===== src/rtl/calc2_engine.sv =====
// ----------------------------------------------------------------------------
// calc2_engine
//   Four-port tagged integer calculator. Each requester port issues
//   add/sub/shift commands with a 2-bit tag. One shared add/sub unit and one
//   shared shift unit execute them. Each result returns on the port that
//   issued the request, with that request's tag.
//
// Ports
//   c_clk                 clock, all state on rising edge
//   reset                 asynchronous active-low reset
//   reqN_cmd_in  [3:0]    N=1..4: 0 none, 1 ADD, 2 SUB, 5 SHL, 6 SHR, others invalid
//   reqN_data_in [31:0]   operand1 in the command cycle, operand2 in the next cycle
//   reqN_tag_in  [1:0]    request tag, sampled in the command cycle
//   out_respN    [1:0]    0 none, 1 success, 2 overflow/underflow/invalid
//   out_dataN    [31:0]   result, 0 unless out_respN == 1
//   out_tagN     [1:0]    tag of the request being answered
//   dbg_cap_state_o [7:0] capture FSM state of each port, 2 bits per port
//                         (port1 in [1:0] ... port4 in [7:6])
//
// Request protocol (there is no ready/back-pressure): a port presents
// cmd != 0 with tag and operand1 for one cycle, then operand2 in the next
// cycle. The following cycle is a commit cycle in which cmd is ignored, so a
// new command is accepted two edges after operand2 was sampled. A command
// whose tag is still outstanding on that port is consumed and then dropped
// with no response.
//
// Pipeline, for operand2 latched at edge E:
//   E+1  request written into the per-port pending buffer (commit)
//   E+2  arbiter moves it into the add/sub or shift stage register
//   E+3  result registered on the port outputs, held for one cycle
// ----------------------------------------------------------------------------
module calc2_engine (
  input  logic        c_clk,
  input  logic        reset,
  input  logic [3:0]  req1_cmd_in,
  input  logic [31:0] req1_data_in,
  input  logic [1:0]  req1_tag_in,
  input  logic [3:0]  req2_cmd_in,
  input  logic [31:0] req2_data_in,
  input  logic [1:0]  req2_tag_in,
  input  logic [3:0]  req3_cmd_in,
  input  logic [31:0] req3_data_in,
  input  logic [1:0]  req3_tag_in,
  input  logic [3:0]  req4_cmd_in,
  input  logic [31:0] req4_data_in,
  input  logic [1:0]  req4_tag_in,
  output logic [1:0]  out_resp1,
  output logic [31:0] out_data1,
  output logic [1:0]  out_tag1,
  output logic [1:0]  out_resp2,
  output logic [31:0] out_data2,
  output logic [1:0]  out_tag2,
  output logic [1:0]  out_resp3,
  output logic [31:0] out_data3,
  output logic [1:0]  out_tag3,
  output logic [1:0]  out_resp4,
  output logic [31:0] out_data4,
  output logic [1:0]  out_tag4,
  output logic [7:0]  dbg_cap_state_o
);

  localparam logic [3:0] CMD_NONE = 4'd0;
  localparam logic [3:0] CMD_ADD  = 4'd1;
  localparam logic [3:0] CMD_SUB  = 4'd2;
  localparam logic [3:0] CMD_SHL  = 4'd5;
  localparam logic [3:0] CMD_SHR  = 4'd6;

  localparam logic [1:0] RESP_NONE = 2'd0;
  localparam logic [1:0] RESP_OK   = 2'd1;
  localparam logic [1:0] RESP_ERR  = 2'd2;

  typedef enum logic [1:0] {
    CAP_IDLE   = 2'd0,
    CAP_OP2    = 2'd1,
    CAP_COMMIT = 2'd2
  } cap_state_e;

  // Input bundling so per-port logic can be written as loops
  logic [3:0]  cmd_in  [4];
  logic [31:0] data_in [4];
  logic [1:0]  tag_in  [4];

  assign cmd_in[0]  = req1_cmd_in;
  assign cmd_in[1]  = req2_cmd_in;
  assign cmd_in[2]  = req3_cmd_in;
  assign cmd_in[3]  = req4_cmd_in;
  assign data_in[0] = req1_data_in;
  assign data_in[1] = req2_data_in;
  assign data_in[2] = req3_data_in;
  assign data_in[3] = req4_data_in;
  assign tag_in[0]  = req1_tag_in;
  assign tag_in[1]  = req2_tag_in;
  assign tag_in[2]  = req3_tag_in;
  assign tag_in[3]  = req4_tag_in;

  // Capture path
  cap_state_e  cap_state_q [4];
  cap_state_e  cap_state_d [4];
  logic [3:0]  cap_cmd_q   [4];
  logic [1:0]  cap_tag_q   [4];
  logic [31:0] cap_op1_q   [4];
  logic [31:0] cap_op2_q   [4];
  logic        cap_drop_q  [4];
  logic        tag_busy    [4];
  logic        commit      [4];

  // Pending buffer, indexed by tag. older_q[p][i][j] = entry i older than j.
  logic [3:0]       pend_v_q   [4];
  logic [3:0]       pend_v_d   [4];
  logic [3:0][3:0]  older_q    [4];
  logic [3:0][3:0]  older_d    [4];
  logic [3:0]       pend_cmd_q [4][4];
  logic [31:0]      pend_op1_q [4][4];
  logic [31:0]      pend_op2_q [4][4];

  // Arbitration
  logic [3:0] add_m [4];
  logic [3:0] shf_m [4];
  logic [3:0] add_req;
  logic [3:0] shf_req;
  logic [3:0] shf_mask;
  logic       add_gnt_v;
  logic [1:0] add_port;
  logic [1:0] add_tag;
  logic       shf_gnt_v;
  logic [1:0] shf_port;
  logic [1:0] shf_tag;
  logic [1:0] add_last_q;
  logic [1:0] shf_last_q;

  // Execution stages
  logic        as_v_q;
  logic [1:0]  as_port_q;
  logic [1:0]  as_tag_q;
  logic [3:0]  as_cmd_q;
  logic [31:0] as_op1_q;
  logic [31:0] as_op2_q;
  logic        ss_v_q;
  logic [1:0]  ss_port_q;
  logic [1:0]  ss_tag_q;
  logic        ss_left_q;
  logic [31:0] ss_op1_q;
  logic [4:0]  ss_amt_q;

  // Results / outputs
  logic [32:0] sum;
  logic [1:0]  add_resp;
  logic [31:0] add_data;
  logic [31:0] shf_data;
  logic [1:0]  out_resp_q [4];
  logic [1:0]  out_resp_d [4];
  logic [31:0] out_data_q [4];
  logic [31:0] out_data_d [4];
  logic [1:0]  out_tag_q  [4];
  logic [1:0]  out_tag_d  [4];

  // Oldest entry in mask m: the one no other masked entry is older than.
  function automatic logic [1:0] pick_oldest(input logic [3:0] m,
                                             input logic [3:0][3:0] older);
    logic [1:0] r;
    logic       blocked;
    r = 2'd0;
    for (int i = 0; i < 4; i++) begin
      blocked = 1'b0;
      for (int j = 0; j < 4; j++) begin
        if (m[j] && older[j][i]) blocked = 1'b1;
      end
      if (m[i] && !blocked) r = 2'(i);
    end
    return r;
  endfunction

  // Round-robin starting after 'last'; scanning from far to near so the
  // nearest requester wins. Returns {found, port}.
  function automatic logic [2:0] rr_pick(input logic [3:0] req,
                                         input logic [1:0] last);
    logic [2:0] r;
    logic [1:0] idx;
    r = 3'd0;
    for (int k = 4; k >= 1; k--) begin
      idx = last + 2'(k);
      if (req[idx]) r = {1'b1, idx};
    end
    return r;
  endfunction

  // ---------------------------------------------------------------- capture
  // A tag is outstanding while pending or sitting in either execution stage.
  always_comb begin
    for (int p = 0; p < 4; p++) begin
      tag_busy[p] = pend_v_q[p][tag_in[p]]
                  | (as_v_q && as_port_q == 2'(p) && as_tag_q == tag_in[p])
                  | (ss_v_q && ss_port_q == 2'(p) && ss_tag_q == tag_in[p]);
      commit[p]   = (cap_state_q[p] == CAP_COMMIT) && !cap_drop_q[p];
    end
  end

  always_comb begin
    for (int p = 0; p < 4; p++) begin
      cap_state_d[p] = cap_state_q[p];
      case (cap_state_q[p])
        CAP_IDLE:   if (cmd_in[p] != CMD_NONE) cap_state_d[p] = CAP_OP2;
        CAP_OP2:    cap_state_d[p] = CAP_COMMIT;
        CAP_COMMIT: cap_state_d[p] = CAP_IDLE;
        default:    cap_state_d[p] = CAP_IDLE;
      endcase
    end
  end

  always_ff @(posedge c_clk or negedge reset) begin
    if (!reset) begin
      for (int p = 0; p < 4; p++) begin
        cap_state_q[p] <= CAP_IDLE;
        cap_cmd_q[p]   <= '0;
        cap_tag_q[p]   <= '0;
        cap_op1_q[p]   <= '0;
        cap_op2_q[p]   <= '0;
        cap_drop_q[p]  <= 1'b0;
      end
    end else begin
      for (int p = 0; p < 4; p++) begin
        cap_state_q[p] <= cap_state_d[p];
        if (cap_state_q[p] == CAP_IDLE && cmd_in[p] != CMD_NONE) begin
          cap_cmd_q[p]  <= cmd_in[p];
          cap_tag_q[p]  <= tag_in[p];
          cap_op1_q[p]  <= data_in[p];
          cap_drop_q[p] <= tag_busy[p];
        end
        if (cap_state_q[p] == CAP_OP2) cap_op2_q[p] <= data_in[p];
      end
    end
  end

  // ------------------------------------------------------------ arbitration
  always_comb begin
    for (int p = 0; p < 4; p++) begin
      for (int t = 0; t < 4; t++) begin
        add_m[p][t] = pend_v_q[p][t] &&
                      !(pend_cmd_q[p][t] == CMD_SHL || pend_cmd_q[p][t] == CMD_SHR);
        shf_m[p][t] = pend_v_q[p][t] &&
                      (pend_cmd_q[p][t] == CMD_SHL || pend_cmd_q[p][t] == CMD_SHR);
      end
      add_req[p] = |add_m[p];
      shf_req[p] = |shf_m[p];
    end
    {add_gnt_v, add_port} = rr_pick(add_req, add_last_q);
    // Keep each port to one result per cycle.
    shf_mask = shf_req;
    if (add_gnt_v) shf_mask[add_port] = 1'b0;
    {shf_gnt_v, shf_port} = rr_pick(shf_mask, shf_last_q);
    add_tag = pick_oldest(add_m[add_port], older_q[add_port]);
    shf_tag = pick_oldest(shf_m[shf_port], older_q[shf_port]);
  end

  // ------------------------------------------------------- pending buffer
  always_comb begin
    pend_v_d = pend_v_q;
    older_d  = older_q;
    for (int p = 0; p < 4; p++) begin
      if (add_gnt_v && add_port == 2'(p)) pend_v_d[p][add_tag] = 1'b0;
      if (shf_gnt_v && shf_port == 2'(p)) pend_v_d[p][shf_tag] = 1'b0;
      if (commit[p]) begin
        pend_v_d[p][cap_tag_q[p]] = 1'b1;
        // Everything already present is older than the new entry.
        for (int j = 0; j < 4; j++) begin
          older_d[p][j][cap_tag_q[p]] = pend_v_q[p][j];
          older_d[p][cap_tag_q[p]][j] = 1'b0;
        end
      end
    end
  end

  always_ff @(posedge c_clk or negedge reset) begin
    if (!reset) begin
      for (int p = 0; p < 4; p++) begin
        pend_v_q[p] <= '0;
        older_q[p]  <= '0;
        for (int t = 0; t < 4; t++) begin
          pend_cmd_q[p][t] <= '0;
          pend_op1_q[p][t] <= '0;
          pend_op2_q[p][t] <= '0;
        end
      end
    end else begin
      for (int p = 0; p < 4; p++) begin
        pend_v_q[p] <= pend_v_d[p];
        older_q[p]  <= older_d[p];
        if (commit[p]) begin
          pend_cmd_q[p][cap_tag_q[p]] <= cap_cmd_q[p];
          pend_op1_q[p][cap_tag_q[p]] <= cap_op1_q[p];
          pend_op2_q[p][cap_tag_q[p]] <= cap_op2_q[p];
        end
      end
    end
  end

  // ------------------------------------------------------ execution stages
  always_ff @(posedge c_clk or negedge reset) begin
    if (!reset) begin
      add_last_q <= 2'd3;
      shf_last_q <= 2'd3;
      as_v_q     <= 1'b0;
      as_port_q  <= '0;
      as_tag_q   <= '0;
      as_cmd_q   <= '0;
      as_op1_q   <= '0;
      as_op2_q   <= '0;
      ss_v_q     <= 1'b0;
      ss_port_q  <= '0;
      ss_tag_q   <= '0;
      ss_left_q  <= 1'b0;
      ss_op1_q   <= '0;
      ss_amt_q   <= '0;
    end else begin
      as_v_q <= add_gnt_v;
      if (add_gnt_v) begin
        add_last_q <= add_port;
        as_port_q  <= add_port;
        as_tag_q   <= add_tag;
        as_cmd_q   <= pend_cmd_q[add_port][add_tag];
        as_op1_q   <= pend_op1_q[add_port][add_tag];
        as_op2_q   <= pend_op2_q[add_port][add_tag];
      end
      ss_v_q <= shf_gnt_v;
      if (shf_gnt_v) begin
        shf_last_q <= shf_port;
        ss_port_q  <= shf_port;
        ss_tag_q   <= shf_tag;
        ss_left_q  <= (pend_cmd_q[shf_port][shf_tag] == CMD_SHL);
        ss_op1_q   <= pend_op1_q[shf_port][shf_tag];
        ss_amt_q   <= pend_op2_q[shf_port][shf_tag][4:0];
      end
    end
  end

  // --------------------------------------------------------------- results
  always_comb begin
    sum      = {1'b0, as_op1_q} + {1'b0, as_op2_q};
    add_resp = RESP_ERR;
    add_data = '0;
    case (as_cmd_q)
      CMD_ADD: begin
        if (!sum[32]) begin
          add_resp = RESP_OK;
          add_data = sum[31:0];
        end
      end
      CMD_SUB: begin
        if (as_op2_q <= as_op1_q) begin
          add_resp = RESP_OK;
          add_data = as_op1_q - as_op2_q;
        end
      end
      default: ;
    endcase
    shf_data = ss_left_q ? (ss_op1_q << ss_amt_q) : (ss_op1_q >> ss_amt_q);

    for (int p = 0; p < 4; p++) begin
      out_resp_d[p] = RESP_NONE;
      out_data_d[p] = '0;
      out_tag_d[p]  = '0;
      if (as_v_q && as_port_q == 2'(p)) begin
        out_resp_d[p] = add_resp;
        out_data_d[p] = add_data;
        out_tag_d[p]  = as_tag_q;
      end else if (ss_v_q && ss_port_q == 2'(p)) begin
        out_resp_d[p] = RESP_OK;
        out_data_d[p] = shf_data;
        out_tag_d[p]  = ss_tag_q;
      end
    end
  end

  always_ff @(posedge c_clk or negedge reset) begin
    if (!reset) begin
      for (int p = 0; p < 4; p++) begin
        out_resp_q[p] <= RESP_NONE;
        out_data_q[p] <= '0;
        out_tag_q[p]  <= '0;
      end
    end else begin
      for (int p = 0; p < 4; p++) begin
        out_resp_q[p] <= out_resp_d[p];
        out_data_q[p] <= out_data_d[p];
        out_tag_q[p]  <= out_tag_d[p];
      end
    end
  end

  assign out_resp1 = out_resp_q[0];
  assign out_data1 = out_data_q[0];
  assign out_tag1  = out_tag_q[0];
  assign out_resp2 = out_resp_q[1];
  assign out_data2 = out_data_q[1];
  assign out_tag2  = out_tag_q[1];
  assign out_resp3 = out_resp_q[2];
  assign out_data3 = out_data_q[2];
  assign out_tag3  = out_tag_q[2];
  assign out_resp4 = out_resp_q[3];
  assign out_data4 = out_data_q[3];
  assign out_tag4  = out_tag_q[3];

  assign dbg_cap_state_o = {cap_state_q[3], cap_state_q[2],
                            cap_state_q[1], cap_state_q[0]};

endmodule


===== config.mk =====
export PLATFORM = ihp-sg13g2
export DESIGN_NAME = calc2_engine
export DESIGN_NICKNAME = d
export VERILOG_FILES = /design/src/rtl/calc2_engine.sv
export SDC_FILE = /design/constraint.sdc
export NUM_CORES = 2
export LEC_CHECK = 0
export ABC_CLOCK_PERIOD_IN_PS = 5800
export CORE_MARGIN = 20
export CORE_UTILIZATION = 40
export CTS_CLUSTER_DIAMETER = 80
export DETAILED_ROUTE_END_ITERATION = 7
export DONT_BUFFER_PORTS = 1
export PLACE_DENSITY = 0.6
export SKIP_CTS_REPAIR_TIMING = 1
export SLEW_MARGIN = 10
export SYNTH_ARGS = -nofsm -noshare
export SYNTH_HDL_FRONTEND = slang
export SYNTH_SLANG_ARGS = --single-unit

===== constraint.sdc =====
create_clock -name c_clk -period 5.8 [get_ports c_clk]
set_clock_uncertainty 0.2 [all_clocks]
set_input_delay 1.16 -clock c_clk [delete_from_list [all_inputs] [get_ports c_clk]]
set_output_delay 1.16 -clock c_clk [all_outputs]
set_load 0.05 [all_outputs]

Yosys cells after proc, flatten, opt, wreduce, memory -nomap -nowiden
Index checks and enable logic that the tools add are counted.
Word-level totals
  memory bits (read-only): 0
  logic and storage cells: 717
  memories: 0
  bits of input ports: 154
  memory bits (writable): 0
  latch bits: 0
  output and inout bits: 152
  register bits after elaboration: 1724
Cells by class
  magnitude comparators: 39
  add/subtract/negate cells: 8
  shift-type cells: 2
  reduce and logical (&&, ||, !) cells: 167
  bitwise logic cells: 64
  mux-type cells: 252
  $mul: 0
  divide/modulo/power cells: 0
  eq/ne operators: 67
Operators by type and width (number)
  binary-select mux 128 bit (select 2 bit): 4
  bitwise mux 128 bit: 8
  2-to-1 mux 128 bit: 8
  2-to-1 mux 32 bit: 21
  bitwise AND 16 bit: 16
  binary-select mux 32 bit (select 2 bit): 4
  demux 32 bit (select 2 bit): 4
  NOT 16 bit: 16
  demux 4 bit (select 2 bit): 20
  equality test 4 x 3 -> 1 bit, second input constant: 33
  binary-select mux 16 bit (select 2 bit): 4
  2-to-1 mux 16 bit: 8
  2-to-1 mux 4 bit: 29
  logical AND 1 bit: 105
  bitwise mux 16 bit: 4
  bitwise mux 4 bit: 16
  one-hot mux 32 bit (2 select lines): 1
  less-than comparator 2 x 3 -> 1 bit, second input constant: 19
  2-to-1 mux 1 bit: 53
  2-to-1 mux 2 bit: 26
  bitwise AND 4 bit: 9
  2-to-1 mux 3 bit: 12
  adder 32 x 32 -> 33 bit: 1
  binary-select mux 4 bit (select 2 bit): 4
  other kinds (29): 174

Longest topological paths before layout
  depth in word-level cells: 47
  gate-level depth with buffers: 22
  gate-level depth less buffers: 13

Worst setup path after synthesis
OpenSTA, ideal clock, no wires.
  path type: register to register
  from: register pend_cmd_q[37] (netlist name)
  to: register ss_op1_q[10]
  arrival time: 2327 ps
  setup slack: 3153 ps
  data required time: 5479 ps
  buffers on the path: 8
  library setup time: 121 ps
  cell stages (with the launch flop): 21
  period minus slack after synthesis: 2647 ps
  cell sequence: dfrbpq_1 -> buf_2 -> xnor2_1 -> o21ai_1 -> buf_2 -> and4_1 -> buf_8 -> o21ai_1 -> a221oi_1 -> buf_1 -> nand2b_1 -> a21o_1 -> nand3_1 -> buf_4 -> buf_8 -> buf_8 -> buf_2 -> mux4_1 -> mux2_1 -> a221oi_1 -> inv_1
Between the ends
  word-level cells in the longest chain between the ends: 42
  elaborated cells on any way between the ends: 87
  classes of those cells: order compare (2); eq/ne (2); mux (54); bitwise (4); reduce/logical (25)
RTL lines
  start: declaration: RTL line 112  | logic [3:0] pend_cmd_q [4][4];
  start signal: indexed assignment: RTL line 289  | pend_cmd_q[p][cap_tag_q[p]] <= cap_cmd_q[p];
  equality test 4 x 3 -> 1 bit: RTL line 239, 241
  logical OR 1 bit (*): RTL line 239, 241
  logical NOT 1 bit: RTL line 239  | !(pend_cmd_q[p][t] == CMD_SHL || pend_cmd_q[p][t] == CMD_SHR);
  logical AND 1 bit: RTL line 238  | add_m[p][t] = pend_v_q[p][t] &&
  OR reduction 4 bit: RTL line 243  | add_req[p] = |add_m[p];
  binary-select mux 1 bit (select 2 bit): RTL line 182  | if (req[idx]) r = {1'b1, idx};
  2-to-1 mux 1 bit (not written as such): RTL line 182
  2-to-1 mux 3 bit (4 in a row): RTL line 182
  (+18 left out)
  2-to-1 mux 1 bit (4 in a row): RTL line 166  | if (m[j] && older[j][i]) blocked = 1'b1;
  logical NOT 1 bit: RTL line 168  | if (m[i] && !blocked) r = 2'(i);
  logical AND 1 bit: RTL line 168
  2-to-1 mux 1 bit: RTL line 168
  2-to-1 mux 2 bit (2 in a row): RTL line 168
  NOT 2 -> 3 bit (not written as such): RTL line 330  | ss_op1_q <= pend_op1_q[shf_port][shf_tag];
  binary-select mux 32 bit (select 2 bit): RTL line 330
  2-to-1 mux 32 bit (not written as such) (2 in a row): RTL line 330
  end signal: assignment: RTL line 330
  end: declaration: RTL line 142  | logic [31:0] ss_op1_q;
Every way passes the cells marked *; elsewhere a longest branch is shown, timed or not. The select of a mux whose other input is x is not followed.
A chain may end at the register's enable or synchronous reset.

Worst setup path after layout
  from: register pend_cmd_q[10] (netlist name)
  to: register as_op1_q[15]
Between the ends
  word-level cells in the longest chain between the ends: 29
  elaborated cells on any way between the ends: 65
  classes of those cells: eq/ne (2); mux (39); bitwise (2); reduce/logical (22)
RTL lines
  equality test 4 x 3 -> 1 bit: RTL line 239
  logical OR 1 bit (*): RTL line 239
  logical NOT 1 bit (*): RTL line 239
  logical AND 1 bit (*): RTL line 238
  OR reduction 4 bit: RTL line 243
  binary-select mux 1 bit (select 2 bit): RTL line 182
  2-to-1 mux 1 bit (not written as such): RTL line 182
  2-to-1 mux 3 bit (4 in a row): RTL line 182
  (+5 left out)
  2-to-1 mux 1 bit (4 in a row): RTL line 166
  logical NOT 1 bit: RTL line 168
  logical AND 1 bit: RTL line 168
  2-to-1 mux 1 bit: RTL line 168
  2-to-1 mux 2 bit (2 in a row): RTL line 168
  NOT 2 -> 3 bit (not written as such): RTL line 321  | as_op1_q <= pend_op1_q[add_port][add_tag];
  binary-select mux 32 bit (select 2 bit): RTL line 321
  2-to-1 mux 32 bit (not written as such) (2 in a row): RTL line 321
  end signal: assignment: RTL line 321
  end: declaration: RTL line 136  | logic [31:0] as_op1_q;
Marks and branches as above.

==> flow_summary.ini <==
[run_status]
status = finished with violations
violations = max-fanout violations

[timing]
drv_fanout = 2
tightest_slew_ns = 1.91
fmax_mhz = 216
max_slew_margin_pct = 23.8
period_share_pct = 79.7
tns_ns = 0
timing_hold_violations_final = 0
rsz0062_at_grt = no
finalSetupViolCount = 0
slew_violations = 0
timing.final.crit_period_ns = 4.62

[die]
initial_core_util_pct = 40.3
die_y_um = 676
fp.dieW_um = 676
rows = 167
taps = 0
io_pins = 306
core-area_um2 = 401000
die_area_um2 = 457000

[cells_and_area]
nets = 8252
final_layout_size_suffix_gt1_share_pct = 4.52
fillCellCount = 22700
area_growth_pct = 6.09

[logic_synthesis]
synthCells = 7953
synth_compound_area_share_pct = 9.12
synth_warnings = 1
synthFlopType = dfrbpq_1
syn_nets = 8107
synth_comb_area_leader = multiplexers
ys_types = 38
synth_top_area_cell = dfrbpq_1
synth_xor_area_share_pct = 0.592
synth.avg_cell_area_um2 = 20.4
synth_top_area_share_pct = 51.7
yosys.area_share.simple_pct = 8.01
ys_ff_latch = 1708
ys_top_cells_by_area = dfrbpq_1, mux2_1, mux4_1
ys_seq_area_share_pct = 51.7
synth_area_um2 = 162000
synthMuxAreaShare_pct = 23.4

[cts]
clkLatencyLatePin_ns = 0.46
path_clk_slew_ns = 0.03
h-tree-depth = 5
cts_buffers = 268
cts_buffer_depth = 4
cts_tree = built
clock_sinks = 1708
root_buffer = buf_16

[route]
initialDrtViolationCount = 5275
wl_per_cell_um = 53.7
wirelength_um = 436000
drc = 0
first_pass_iters = 6
via_per_inst = 7.97
vias = 64700
ant_nets = 0

[placed_design]
portBuffers = 0
place_hpwl_um = 345000
routabilityCongestion = 0.554

[min_path]
hold_path.class = register to register

[flow_run]
cap_violations = 0

[critical_path]
slowest_delay_ns = 0.46
critPathKind = register to register
timing.critical_path.mode_cell = buf_1
arrival_ns = 4.76
critPathCaptureType = register
r2r-start = pend_cmd_q[10]$_DFFE_PN0P_
worst_path_max_delay_cell = a221oi_1
startpoint = pend_cmd_q[10]$_DFFE_PN0P_
rr_endpoint = as_op1_q[15]$_DFFE_PN0P_
crit_fanout = 8
crit_path_cell_trace = nand2b_1 > o21ai_1 > nand4_1 > a221oi_1 > or3_1 > buf_1 > buf_1 > mux4_1 > a221oi_1 > and2_1 > buf_8 > buf_2 > buf_1 > mux2_1 > mux2_1 > a21oi_1 > a21o_1
worstSetupStartpointType = register
cp.required_ns = 5.94
crit_path_end = as_op1_q[15]$_DFFE_PN0P_
reg2reg_slack_ns = 1.18
rr_worst_depth = 17

[grt]
grt_max_degree = 205
track_usage_pct = 11.8
antenna_found_initial = 6
grt_first_pass_wirelength_um = 601000
gr-total-overflow = 0
grt_pass1_vias = 65100
==> area by class of cell <==
type | count | area, um2 | share of cell area [%]
inverter | 265 | 1440 | 0.841
multi-input combinational | 4845 | 66500 | 38.7
clock buffer | 278 | 12500 | 7.29
clock inverter | 11 | 88.9 | 0.0518
antenna | 1 | 5.44 | 0.00317
timing repair buffer | 1010 | 7490 | 4.36
sequential | 1708 | 83700 | 48.7
==> worst max-delay path, delay by kind of cell (launching register included) <==
family / cells / cell delay (ns)
buffers and inverters: 5 / 1.07
flip-flops: 1 / 0.20
AND/OR/NAND/NOR: 4 / 1.24
multiplexers: 3 / 0.56
AO/OA/AOI/OAI: 5 / 1.23
==> how the worst min path moves through the flow <==
stage / start / end / slack [ns] / cells after the start
after floorplan: older_q[53]$_DFFE_PN0P_ / older_q[53]$_DFFE_PN0P_ / 0.05 / 1
after global placement: older_q[53]$_DFFE_PN0P_ / older_q[53]$_DFFE_PN0P_ / 0.07 / 1
after detailed placement: older_q[53]$_DFFE_PN0P_ / older_q[53]$_DFFE_PN0P_ / 0.07 / 1
after CTS: cap_op2_q[93]$_DFFE_PN0P_ / pend_op2_q[381]$_DFFE_PN0P_ / 0.02 / 1
after global routing: older_q[53]$_DFFE_PN0P_ / older_q[53]$_DFFE_PN0P_ / 0.08 / 1
final: older_q[53]$_DFFE_PN0P_ / older_q[53]$_DFFE_PN0P_ / 0.08 / 1
==> cell usage after synthesis (all sizes together), types with 21 or more instances <==
library cell  count
a21o             89
a21oi           396
a221oi          264
a22oi           265
and2             80
buf            1135
dfrbpq         1708
inv             265
mux2           1678
mux4            193
nand2           621
nand2b           88
nand3           120
nand4            36
nor2            270
nor2b            86
nor3             98
nor4             49
o21ai           365
or2              21
xnor2            31
xor2             35
==> routing by layer <==
layer / GRT usage [%] / wire, um / share of wire (%)
Metal5: 0.213 / 2790 / 0.64
Metal4: 0.784 / 25000 / 5.7
Metal3: 21.0 / 214000 / 49
Metal2: 25.7 / 195000 / 45
==> layout by cell type (no fill, tap or decap), types with 35 or more instances in the layout <==
cell         n
a21o_1      89
mux2_1    1678
nor3_1      94
inv_1      267
nand2b_1    88
nor2_1     266
mux4_1     193
a22oi_1    265
buf_1      972
dfrbpq_1  1708
nor2b_1     84
o21ai_1    365
buf_16     274
nand3_1    120
a21oi_1    393
nand4_1     36
xor2_1      35
nand2_1    613
a221oi_1   264
and2_1      80
==> flip-flops by register name, indices dropped and copies added, names as in the netlist, 48 cells and up <==
name,cells
older_q,48
pend_op2_q,512
cap_op1_q,128
pend_cmd_q,64
pend_op1_q,512
cap_op2_q,128
==> cell families (layout without fill, tap and decap cells) <==
logic type | Yosys count | after routing
muxes | 1871 | 1871
DFF | 1708 | 1708
and+or+nand+nor | 1529 | 1529
buffers and inverters | 1400 | 1564
AOI/OAI and AO/OA | 1379 | 1379
xor gates and xnor gates | 66 | 66
other | 0 | 1
==> through the flow <==
step | cell area, um2 | hold WS, ns | util [%] | setup WS (ns) | std cells
finish | 172000 | 0.0759 | 42.8 | 1.18 | 8118
global route | 172000 | 0.0816 | 42.8 | 1.04 | 8117
CTS | 172000 | 0.0219 | 42.8 | 1.26 | 8117
detailed placement | 159000 | 0.0668 | 39.7 | 1.08 | 7828
global placement | 159000 | 0.0707 | 39.7 | 1.16 | 7828
floorplan | 162000 | 0.0544 | - | 3.15 | 7953
Power is not shown: default switching activity piles up to over one toggle a cycle in this logic, so the estimate is an artifact.
